[src/rtl/decoder.sv]
// Instruction decoder with a single-entry hold stage.
// A decoded instruction is presented on registered outputs and held until
// the execute stage reports completion of that opcode. A new instruction may
// be accepted on the same edge as that completion, so back-to-back operations
// incur no bubble. Opcode 0 is a NOP: accepting it clears the outputs and
// leaves the decoder idle.
module decoder #(
    parameter int BUS_WIDTH    = 32,
    parameter int OPCODE_WIDTH = 4,
    parameter int ADDR_WIDTH   = 5
) (
    input  logic                    clk,
    input  logic                    rst_n,
    input  logic                    instr_valid,
    input  logic [BUS_WIDTH-1:0]    instr,
    input  logic [OPCODE_WIDTH-1:0] op_done,
    input  logic                    next_instr,
    output logic [BUS_WIDTH-1:0]    imme_value,
    output logic [OPCODE_WIDTH-1:0] opcode,
    output logic [ADDR_WIDTH-1:0]   rd_addr,
    output logic [ADDR_WIDTH-1:0]   rs_addr,
    output logic                    rs_addr_sel,
    output logic                    rs_addr_valid
);

    // Instruction field positions
    localparam int OPC_LSB = 28;
    localparam int RD_LSB  = 23;
    localparam int RS_LSB  = 18;
    localparam int SEL_BIT = 17;
    localparam int IMM_W   = 17;

    typedef enum logic [0:0] {
        IDLE = 1'b0,
        BUSY = 1'b1
    } state_t;

    state_t state_r;
    state_t state_nxt_s;

    // Raw instruction fields
    logic [OPCODE_WIDTH-1:0] f_opcode_s;
    logic [ADDR_WIDTH-1:0]   f_rd_s;
    logic [ADDR_WIDTH-1:0]   f_rs_s;
    logic                    f_sel_s;
    logic [IMM_W-1:0]        f_imm_s;

    // Handshake qualifiers
    logic complete_s;
    logic accept_s;

    // Next values of the registered outputs
    logic [BUS_WIDTH-1:0]    imme_nxt_s;
    logic [OPCODE_WIDTH-1:0] opcode_nxt_s;
    logic [ADDR_WIDTH-1:0]   rd_nxt_s;
    logic [ADDR_WIDTH-1:0]   rs_nxt_s;
    logic                    sel_nxt_s;
    logic                    rs_valid_nxt_s;

    // Sign-extend the 17-bit immediate field to the bus width
    function automatic logic [BUS_WIDTH-1:0] sign_extend_imm(input logic [IMM_W-1:0] imm);
        return {{(BUS_WIDTH-IMM_W){imm[IMM_W-1]}}, imm};
    endfunction

    assign f_opcode_s = instr[OPC_LSB +: OPCODE_WIDTH];
    assign f_rd_s     = instr[RD_LSB +: ADDR_WIDTH];
    assign f_rs_s     = instr[RS_LSB +: ADDR_WIDTH];
    assign f_sel_s    = instr[SEL_BIT];
    assign f_imm_s    = instr[IMM_W-1:0];

    // The held opcode is never 0 in BUSY, so op_done of 0 can never complete
    assign complete_s = (state_r == BUSY) && (op_done == opcode);
    assign accept_s   = instr_valid && next_instr && ((state_r == IDLE) || complete_s);

    // State register
    always_ff @(posedge clk or negedge rst_n) begin
        if (!rst_n) begin
            state_r <= IDLE;
        end else begin
            state_r <= state_nxt_s;
        end
    end

    // Next-state logic: a non-NOP acceptance fills the stage, completion or a NOP empties it
    always_comb begin
        state_nxt_s = state_r;
        case (state_r)
            IDLE: begin
                if (accept_s && (f_opcode_s != {OPCODE_WIDTH{1'b0}})) begin
                    state_nxt_s = BUSY;
                end else begin
                    state_nxt_s = IDLE;
                end
            end
            BUSY: begin
                if (accept_s && (f_opcode_s != {OPCODE_WIDTH{1'b0}})) begin
                    state_nxt_s = BUSY;
                end else if (complete_s) begin
                    state_nxt_s = IDLE;
                end else begin
                    state_nxt_s = BUSY;
                end
            end
            default: begin
                state_nxt_s = IDLE;
            end
        endcase
    end

    // Output next-value logic: decode on acceptance, clear on completion/NOP/idle, else hold
    always_comb begin
        imme_nxt_s     = imme_value;
        opcode_nxt_s   = opcode;
        rd_nxt_s       = rd_addr;
        rs_nxt_s       = rs_addr;
        sel_nxt_s      = rs_addr_sel;
        rs_valid_nxt_s = rs_addr_valid;
        if (accept_s && (f_opcode_s != {OPCODE_WIDTH{1'b0}})) begin
            opcode_nxt_s = f_opcode_s;
            rd_nxt_s     = f_rd_s;
            sel_nxt_s    = f_sel_s;
            if (f_sel_s) begin
                rs_nxt_s       = {ADDR_WIDTH{1'b0}};
                rs_valid_nxt_s = 1'b0;
                imme_nxt_s     = sign_extend_imm(f_imm_s);
            end else begin
                rs_nxt_s       = f_rs_s;
                rs_valid_nxt_s = 1'b1;
                imme_nxt_s     = {BUS_WIDTH{1'b0}};
            end
        end else if (accept_s || complete_s || (state_r == IDLE)) begin
            imme_nxt_s     = {BUS_WIDTH{1'b0}};
            opcode_nxt_s   = {OPCODE_WIDTH{1'b0}};
            rd_nxt_s       = {ADDR_WIDTH{1'b0}};
            rs_nxt_s       = {ADDR_WIDTH{1'b0}};
            sel_nxt_s      = 1'b0;
            rs_valid_nxt_s = 1'b0;
        end else begin
            imme_nxt_s     = imme_value;
            opcode_nxt_s   = opcode;
            rd_nxt_s       = rd_addr;
            rs_nxt_s       = rs_addr;
            sel_nxt_s      = rs_addr_sel;
            rs_valid_nxt_s = rs_addr_valid;
        end
    end

    // Output registers, cleared asynchronously by reset
    always_ff @(posedge clk or negedge rst_n) begin
        if (!rst_n) begin
            imme_value    <= {BUS_WIDTH{1'b0}};
            opcode        <= {OPCODE_WIDTH{1'b0}};
            rd_addr       <= {ADDR_WIDTH{1'b0}};
            rs_addr       <= {ADDR_WIDTH{1'b0}};
            rs_addr_sel   <= 1'b0;
            rs_addr_valid <= 1'b0;
        end else begin
            imme_value    <= imme_nxt_s;
            opcode        <= opcode_nxt_s;
            rd_addr       <= rd_nxt_s;
            rs_addr       <= rs_nxt_s;
            rs_addr_sel   <= sel_nxt_s;
            rs_addr_valid <= rs_valid_nxt_s;
        end
    end

endmodule

[config.mk]
export PLATFORM = ihp-sg13g2
export DESIGN_NAME = decoder
export DESIGN_NICKNAME = d
export VERILOG_FILES = /design/src/rtl/decoder.sv
export SDC_FILE = /design/constraint.sdc
export NUM_CORES = 1
export LEC_CHECK = 0
export BUFFER_PORTS_ARGS = -buffer_cell sg13g2_buf_4
export CAP_MARGIN = 20
export CORE_UTILIZATION = 40
export DETAILED_ROUTE_END_ITERATION = 12
export GPL_ROUTABILITY_DRIVEN = 0
export HOLD_SLACK_MARGIN = 0.15
export PLACE_DENSITY_LB_ADDON = 0.1
export SETUP_SLACK_MARGIN = 0.02
export SYNTH_ARGS = -nofsm -noshare
export SYNTH_HDL_FRONTEND = slang
export SYNTH_SLANG_ARGS = --single-unit
[constraint.sdc]
create_clock -name clk -period 2.7 [get_ports clk]
set_input_delay 0.54 -clock clk [delete_from_list [all_inputs] [get_ports clk]]
set_output_delay 0.54 -clock clk [all_outputs]
set_load 0.01 [all_outputs]
-- Word-level counts from Yosys, hierarchy flattened
Index checks and enable logic that the tools add are counted.
- add/sub/neg operators: 0
- $mul: 0
- divide/modulo/power cells: 0
- magnitude comparators: 0
- eq/ne operators: 1
- shifts and indexed selects: 0
- muxes and demuxes: 17
- bitwise gates (word level): 1
- reductions and logical operators: 9
- operator list (operator ; count):
    2-to-1 mux 32 bit ; 3
    2-to-1 mux 5 bit ; 4
    2-to-1 mux 4 bit ; 2
    2-to-1 mux 1 bit ; 7
    == test 4 bit ; 1
    logical AND 1 bit ; 4
    nonzero test 4 bit ; 1
    logical OR 1 bit ; 3
    case mux 1 bit (2 select lines) ; 1
    nonzero test 2 bit ; 1
    inverter 1 bit ; 1
- bits in registers: 49
- bits in latches: 0
- memory bits (writable): 0
- ROM bits: 0
- input port bits: 40
- output and inout bits: 48
- memories: 0

-- Depth between registers and ports, before layout
Gate-level depths: netlist of run 1.
- depth in word-level cells: 8
- gate-level depth with buffers: 6
- gate-level depth less buffers: 4

-- Least setup slack after synthesis of run 1
OpenSTA, ideal clock, no wires.
- path type: input port to flip-flop
- from: input op_done[2]
- to: register rs_addr_valid
- library setup time: 122 ps
- arrival: 1147 ps
- required time: 2578 ps
- slack: 1431 ps
- cell stages on the path: 6
- path buffers: 2
- path through: xnor2_1 nand4_1 nand2_1 buf_4 buf_8 mux2_1
- word-level cells in the longest chain between the ends: 7
- elaborated cells between the ends (all ways): 9
- classes of those cells: 1 x eq/ne; 1 x mux; 7 x reduce/logical
- ends and longest elaborated chain (what ; RTL line ; RTL):
    from (decl) ; 16 ; input logic [OPCODE_WIDTH-1:0] op_done,
    == test 4 bit * ; 72 ; assign complete_s = (state_r == BUSY) && (op_done == opcode);
    logical AND 1 bit * ; 72 ;
    logical OR 1 bit ; 73 ; assign accept_s = instr_valid && next_instr && ((state_r == IDLE) || complete_s);
    logical AND 1 bit ; 73 ;
    logical OR 1 bit (2 in a row) ; 131 ; end else if (accept_s || complete_s || (state_r == IDLE)) begin
    nonzero test 2 bit (no source line) ; - ;
    to (signal assigned) ; 163 ; rs_addr_valid <= rs_valid_nxt_s;
    to (decl) ; 23 ; output logic rs_addr_valid
Every way passes the cells marked *; elsewhere a longest branch is shown, timed or not.
A chain may end at the register's enable or synchronous reset.

-- Worst setup path after layout of run 1
- from: input op_done[0]
- to: register imme_value[12]
- word-level cells in the longest chain between the ends: 7
- elaborated cells between the ends (all ways): 9
- classes of those cells: 1 x eq/ne; 1 x mux; 7 x reduce/logical
- ends and longest elaborated chain (what ; RTL line ; RTL):
    == test 4 bit * ; 72 ;
    logical AND 1 bit * ; 72 ;
    logical OR 1 bit ; 73 ;
    logical AND 1 bit ; 73 ;
    logical OR 1 bit (2 in a row) ; 131 ;
    nonzero test 2 bit (no source line) ; - ;
    to (signal assigned) ; 151 ; imme_value <= {BUS_WIDTH{1'b0}};
    to (signal assigned) ; 158 ; imme_value <= imme_nxt_s;
    to (decl) ; 18 ; output logic [BUS_WIDTH-1:0] imme_value,
Marked as above.

==> results of run 1 <==
## sequential cells by signal, summed over array words and instances (netlist names)
register       cells
imme_value        17
rs_addr_sel        1
rs_addr            5
rd_addr            5
rs_addr_valid      1
state_r            1
opcode             4
## final timing paths
| check | startpoint | endpoint | slack [ns] | cells past startpoint |
|---|---|---|---|---|
| setup / recovery | op_done[0] | imme_value[12] | 1.20 | 7 |
| hold / removal | rd_addr[0] | rd_addr[0] | 0.32 | 1 |
| setup reg to reg | opcode[0] | imme_value[12] | 1.35 | 6 |
| hold reg to reg | rd_addr[0] | rd_addr[0] | 0.32 | 1 |
| max in group asynchronous | rst_n | rs_addr[1] | 1.69 | 3 |
| min in group asynchronous | rst_n | imme_value[12] | 0.53 | 1 |
## layer usage
metal | share of wire [%] | vias to the layer above | GRT usage [%]
Metal2 | 59 | 502 | 16.0
Metal4 | 0.43 | 0 | 0
Metal5 | 0 | - | 0
Metal3 | 41 | 2 | 9.00
Metal1 | - | 638 | -
## report_power, final
group	switching, mW	total [mW]	internal (mW)
Sequential	0.0721	1.01	0.940
Clock	0.121	0.250	0.129
Combinational	0.253	0.728	0.475
Total	0.446	1.99	1.54
## cells in the mapped netlist, drive strengths merged
cell type  instances  area share, %
nor2               1           0.25
mux2              33             21
buf               20            7.2
inv                1           0.19
dfrbpq            34             57
nand4              1           0.37
xnor2              4            2.0
nand2              2           0.62
o21ai              1           0.31
nor4               1           0.75
nor3               2           0.87
and2              31            9.7
## layout make-up
class                   instances  area (um2)  area share [%]
clock buffers                   9         131            3.09
clock inverters                 6        32.7           0.772
inverters                       1        5.44           0.129
multi-input cells              76        1030            24.4
flip-flops and latches         34        1670            39.4
repair buffers                101        1360            32.3
## cell usage in the layout (no fill, tap or decap), drive strengths merged
cell,count
dfrbpq,34
nor2,1
nor3,2
nor4,1
nand2,2
buf,110
o21ai,1
xnor2,4
mux2,33
nand4,1
and2,31
inv,7
## cells by family (layout without fill, tap and decap cells)
family | count (synthesis) | in the layout | share of synthesized area (%)
xor gates and xnor gates | 4 | 4 | 2.00
AOI/OAI and AO/OA | 1 | 1 | 0.312
DFF | 34 | 34 | 57.2
muxes | 33 | 33 | 20.6
buffers and inverters | 21 | 117 | 7.36
and+or+nand+nor | 38 | 38 | 12.5
==> impl_summary.txt, run 1 <==
----------------------------------------------------
[Status]
  Run status ... complete, no violations

[Critical path]
  Slowest cell on the critical path ... sg13g2_buf_1
  Worst path cell trace ... buf_4 -> xnor2_1 -> nand4_1 -> nand2_1 -> buf_1 -> buf_1 -> mux2_1
  Most Frequent Cell on Critical Path ... sg13g2_buf_1
  Family with the most delay on the worst path ... buffers and inverters
  Maximum single-stage delay on the critical path ... 0.26 ns
  Number of buffer and inverter stages on the critical path ... 3
  Maximum fanout along the worst path ... 8
  Class of the most critical setup path ... primary input to flop
  Worst Path Arrival ... 1.60 ns
  Endpoint kind of the worst setup timing path ... flop
  Required arrival time at the worst endpoint ... 2.80 ns
  Type of element launching the critical path ... primary input

[Layout]
  Total inserted antenna cells ... 0
  Final cell count without fillers ... 227
  Summed area of non-filler cells in the final layout ... 4230 um2
  Fraction of layout cells with a size suffix above 1 ... 43.6%
  # fillers ... 369
  Area Overhead vs Synth ... 45.3%
  Final #Nets ... 263
  Final Core Density ... 59.9%

[Pwr]
  Peak supply drop ... 0.00328 V
  Pwr per Cell Area ... 470 nW/um2
  Post-layout power ... 1.99 mW
  Leakage Power ... 214 nW

[Timing]
  Tightest Pin Transition ... 0.317 ns
  Hold Violations, Final ... 0
  Post-route worst setup slack ... 1.20 ns
  Highest achievable clock rate ... 668 MHz
  Min Tclk post-route ... 1.50 ns
  Final clock skew ... 0.00180 ns
  Setup violation total in the final timing report ... 0
  Number of max-slew violations in the final report ... 0
  Max-fanout violation count ... 0
  Worst-case headroom to the max-slew limit ... 87.4%
  Final worst-path cycle share ... 55.4%
  Sum of negative setup slack ... 0 ns
  Worst hold slack ... 0.321 ns
  Unrepaired setup endpoints after global routing ... false

[Routing]
  Number of remaining DRC errors ... 0
  Metal2 wire length ... 3570 um
  Aggregate routed wire length ... 6100 um
  Antenna viol nets, final ... 0
  Vias per std cell ... 5.03
  Amount of wire on Metal4 after detailed routing ... 26 um
  First-pass iteration count of the detailed router ... 4
  Wire length per cell after detailed routing ... 26.9 um
  Violation count after the first detailed-route iteration ... 36
  Length of routed Metal3 wiring ... 2500 um
  Vias after detailed routing ... 1,142

[Yosys]
  Post-Synthesis Cells ... 131
  Cell area after technology mapping ... 2910 um2
  Synth unique cells ... 16
  Avg Cell Area, Syn ... 22.2 um2
  Sequential fraction of the synthesis area ... 57.2%
  Syn Nets ... 171
  Count of synthesis-stage warnings from yosys ... 1
  Number of synthesized register bits ... 34

[Placed design]
  Post-place setup slack ... 0.949 ns
  DPL Wire Length ... 5110 um
  Quantity of I/O buffers inserted on ports ... 87
  Placed cell count ... 212
  Placement-stage cell area ... 4070 um2

[Clock network]
  Clock sink count ... 34
  Setup Buffers After CTS ... 0
  H-tree depth ... 3
  Number of buffers on the longest clock path ... 2
  Source-to-sink clock delay at the later pin of the worst-skew pair ... 0.22 ns
  CTS-repair resized insts ... 0
  CTS tree ... done
  Clock tree root driver cell ... sg13g2_buf_4
  CTS clock-pin slew for the worst setup and hold paths ... 0.04 ns
  Cts bufs inserted ... 9
  Hold buffer count at cts ... 0

[Die]
  Die Area ... 14,500 um2
  Core area ... 7070 um2
  Die Height ... 120 um
  Ports placed on the boundary ... 88
  Chip width ... 120 um
  Number of well-tap cells placed ... 0
  Number of placement rows ... 22
  Initial standard-cell utilization of the core ... 41.2%

[Global route]
  Number of global-route vias before repair ... 1,279
  Pin count of the biggest net entering global routing ... 9
  All-layer global routing usage ... 6.05%
  First-pass GRT wire length ... 9220 um
  GRT overflow ... 0
  Antenna violations before repair ... 0

[Hold path]
  Hold WC Path Type ... flop to flop

[Flow run]
  Max-cap violations ... 0

----------------------------------------------------
(Power assumes the default switching activity.)
==> inputs of run 2 (changes only) <==
==> constraint.sdc (replaced) <==
create_clock -name clk -period 1.53 [get_ports clk]
set_input_delay 0.306 -clock clk [delete_from_list [all_inputs] [get_ports clk]]
set_output_delay 0.306 -clock clk [all_outputs]
set_load 0.01 [all_outputs]
==> run 2 against run 1 <==
  * Utilization is 0.15 points higher
  * Final area is 0.26% higher
  * Highest routed layer unchanged
  * Hold slack worse by 0.029 ns
  * Critical path type is now flop to flop
  * First-iteration DRC count is 92% higher
  * Critical path depth is 2 lower
  * Die area stayed put
  * Total power is 78% higher
  * Wire length is 6.3% higher
  * Via count is 1.8% higher
  * Clock skew is 0.0021 ns higher
==> impl_summary.txt, run 2 (synthesized netlist as in run 1, its figures left out) <==
----------------------------------------------------
[Global route]
  All-layer global routing usage ... 6.38%
  First-pass GRT wire length ... 9600 um
  Number of global-route vias before repair ... 1,319
  GRT overflow ... 0
  Pin count of the biggest net entering global routing ... 9
  Antenna violations before repair ... 0

[Routing]
  Violation count after the first detailed-route iteration ... 69
  Antenna viol nets, final ... 0
  Vias after detailed routing ... 1,162
  Length of routed Metal3 wiring ... 2550 um
  First-pass iteration count of the detailed router ... 4
  Wire length per cell after detailed routing ... 28.4 um
  Metal2 wire length ... 3870 um
  Number of remaining DRC errors ... 0
  Amount of wire on Metal4 after detailed routing ... 64 um
  Aggregate routed wire length ... 6480 um
  Vias per std cell ... 5.10

[Die]
  Initial standard-cell utilization of the core ... 41.2%
  Die Area ... 14,500 um2
  Number of placement rows ... 22
  Core area ... 7070 um2
  Ports placed on the boundary ... 88
  Die Height ... 120 um
  Number of well-tap cells placed ... 0
  Chip width ... 120 um

[Hold path]
  Hold WC Path Type ... primary input to async pin

[Layout]
  Final Core Density ... 60.0%
  Top Registers ... imme_value (17), rd_addr (5), rs_addr (5)
  Fraction of layout cells with a size suffix above 1 ... 44.3%
  Final cell count without fillers ... 228
  Most frequent standard cell in the layout excluding fill and tap cells ... sg13g2_buf_4
  Area Overhead vs Synth ... 45.7%
  Highest-count cells in the layout ignoring fill and taps ... sg13g2_buf_4 (96), sg13g2_dfrbpq_1 (34), sg13g2_mux2_1 (33)
  Final #Nets ... 264
  Largest register FFs ... 17
  Most flops, register ... imme_value
  # fillers ... 370
  Total inserted antenna cells ... 0

[Timing]
  Number of max-slew violations in the final report ... 0
  Worst-case headroom to the max-slew limit ... 85.8%
  Setup violation total in the final timing report ... 0
  Hold Violations, Final ... 0
  Min Tclk post-route ... 1.19 ns
  Final clock skew ... 0.00392 ns
  Max-fanout violation count ... 0
  Sum of negative setup slack ... 0 ns
  Highest achievable clock rate ... 844 MHz
  Final worst-path cycle share ... 77.5%
  Unrepaired setup endpoints after global routing ... false
  Tightest Pin Transition ... 0.357 ns

[Clock network]
  CTS-repair resized insts ... 0
  Clock sink count ... 34
  Hold buffer count at cts ... 0
  Clock tree root driver cell ... sg13g2_buf_4
  Number of buffers on the longest clock path ... 2
  H-tree depth ... 3
  Source-to-sink clock delay at the later pin of the worst-skew pair ... 0.22 ns
  Setup Buffers After CTS ... 0
  Cts bufs inserted ... 9
  CTS tree ... done
  CTS clock-pin slew for the worst setup and hold paths ... 0.04 ns

[Critical path]
  Worst path cell trace ... xnor2_1 -> nand4_1 -> nand2_1 -> buf_1 -> mux2_1
  Reg2Reg Capture Point ... rs_addr[0]
  Maximum single-stage delay on the critical path ... 0.24 ns
  Worst Path Arrival ... 1.28 ns
  Class of the most critical setup path ... flop to flop
  Register-to-Register Setup Slack ... 0.34 ns
  Type of element launching the critical path ... flop
  Endpoint kind of the worst setup timing path ... flop
  Reg2Reg Launch Point ... opcode[3]
  Required arrival time at the worst endpoint ... 1.63 ns
  Slowest cell on the critical path ... sg13g2_buf_1
  Maximum fanout along the worst path ... 8
  Number of cells traversed by the worst register-to-register path ... 5

[Placed design]
  Quantity of I/O buffers inserted on ports ... 87
  Placed cell count ... 213
  DPL Wire Length ... 5440 um

[Pwr]
  Leakage Power ... 213 nW
  Peak supply drop ... 0.00584 V
  Pwr per Cell Area ... 834 nW/um2

[Flow run]
  Max-cap violations ... 0

[Status]
  Run status ... complete, no violations

----------------------------------------------------
run 2: power by group:
group	switching (mW)	internal (mW)
sequential	0.127	1.66
clock	0.220	0.227
combinational	0.459	0.845
total	0.806	2.73
run 2: worst max path at each step:
| stage | from | endpoint | slack [ns] | cells past startpoint |
|---|---|---|---|---|
| after floorplan | op_done[2] | rs_addr_valid | 0.49 | 6 |
| after global placement | op_done[2] | imme_value[15] | 0.25 | 6 |
| after detailed placement | op_done[3] | rs_addr[2] | 0.19 | 6 |
| after CTS | opcode[3] | rs_addr[2] | 0.33 | 5 |
| after global routing | opcode[3] | rs_addr[2] | 0.24 | 5 |
| final | opcode[3] | rs_addr[0] | 0.34 | 5 |
run 2: cell type report:
cell class	instances	area, um2	share of cell area (%)
clock buffer	9	131	3.08
clock inverter	6	32.7	0.770
inverter	1	5.44	0.128
multi-input combinational	76	1030	24.3
sequential	34	1670	39.3
timing repair buffer	102	1380	32.4
run 2: through the flow:
step	worst slack, ns	power (mW)	instance area (um2)	hold WS, ns
floorplan	0.495	2.57	2910	0.325
global placement	0.246	3.10	4080	0.312
detailed placement	0.189	3.13	4080	0.312
CTS	0.326	3.58	4240	0.285
global route	0.235	3.71	4240	0.277
finish	0.345	3.54	4240	0.292
run 2: routing by layer:
metal	share of wire [%]	vias to the layer above	global-route usage [%]
Metal3	39	7	8.90
Metal2	60	517	17.7
Metal4	0.99	0	0
Metal5	0	-	0
Metal1	-	638	-
run 2: worst max-delay path, delay by kind of cell, from the launching register on:
family                    cells  cell delay [ns]
xor gates and xnor gates      1             0.12
and+or+nand+nor               2             0.27
DFF                           1             0.22
muxes                         1             0.21
buffers and inverters         1             0.24
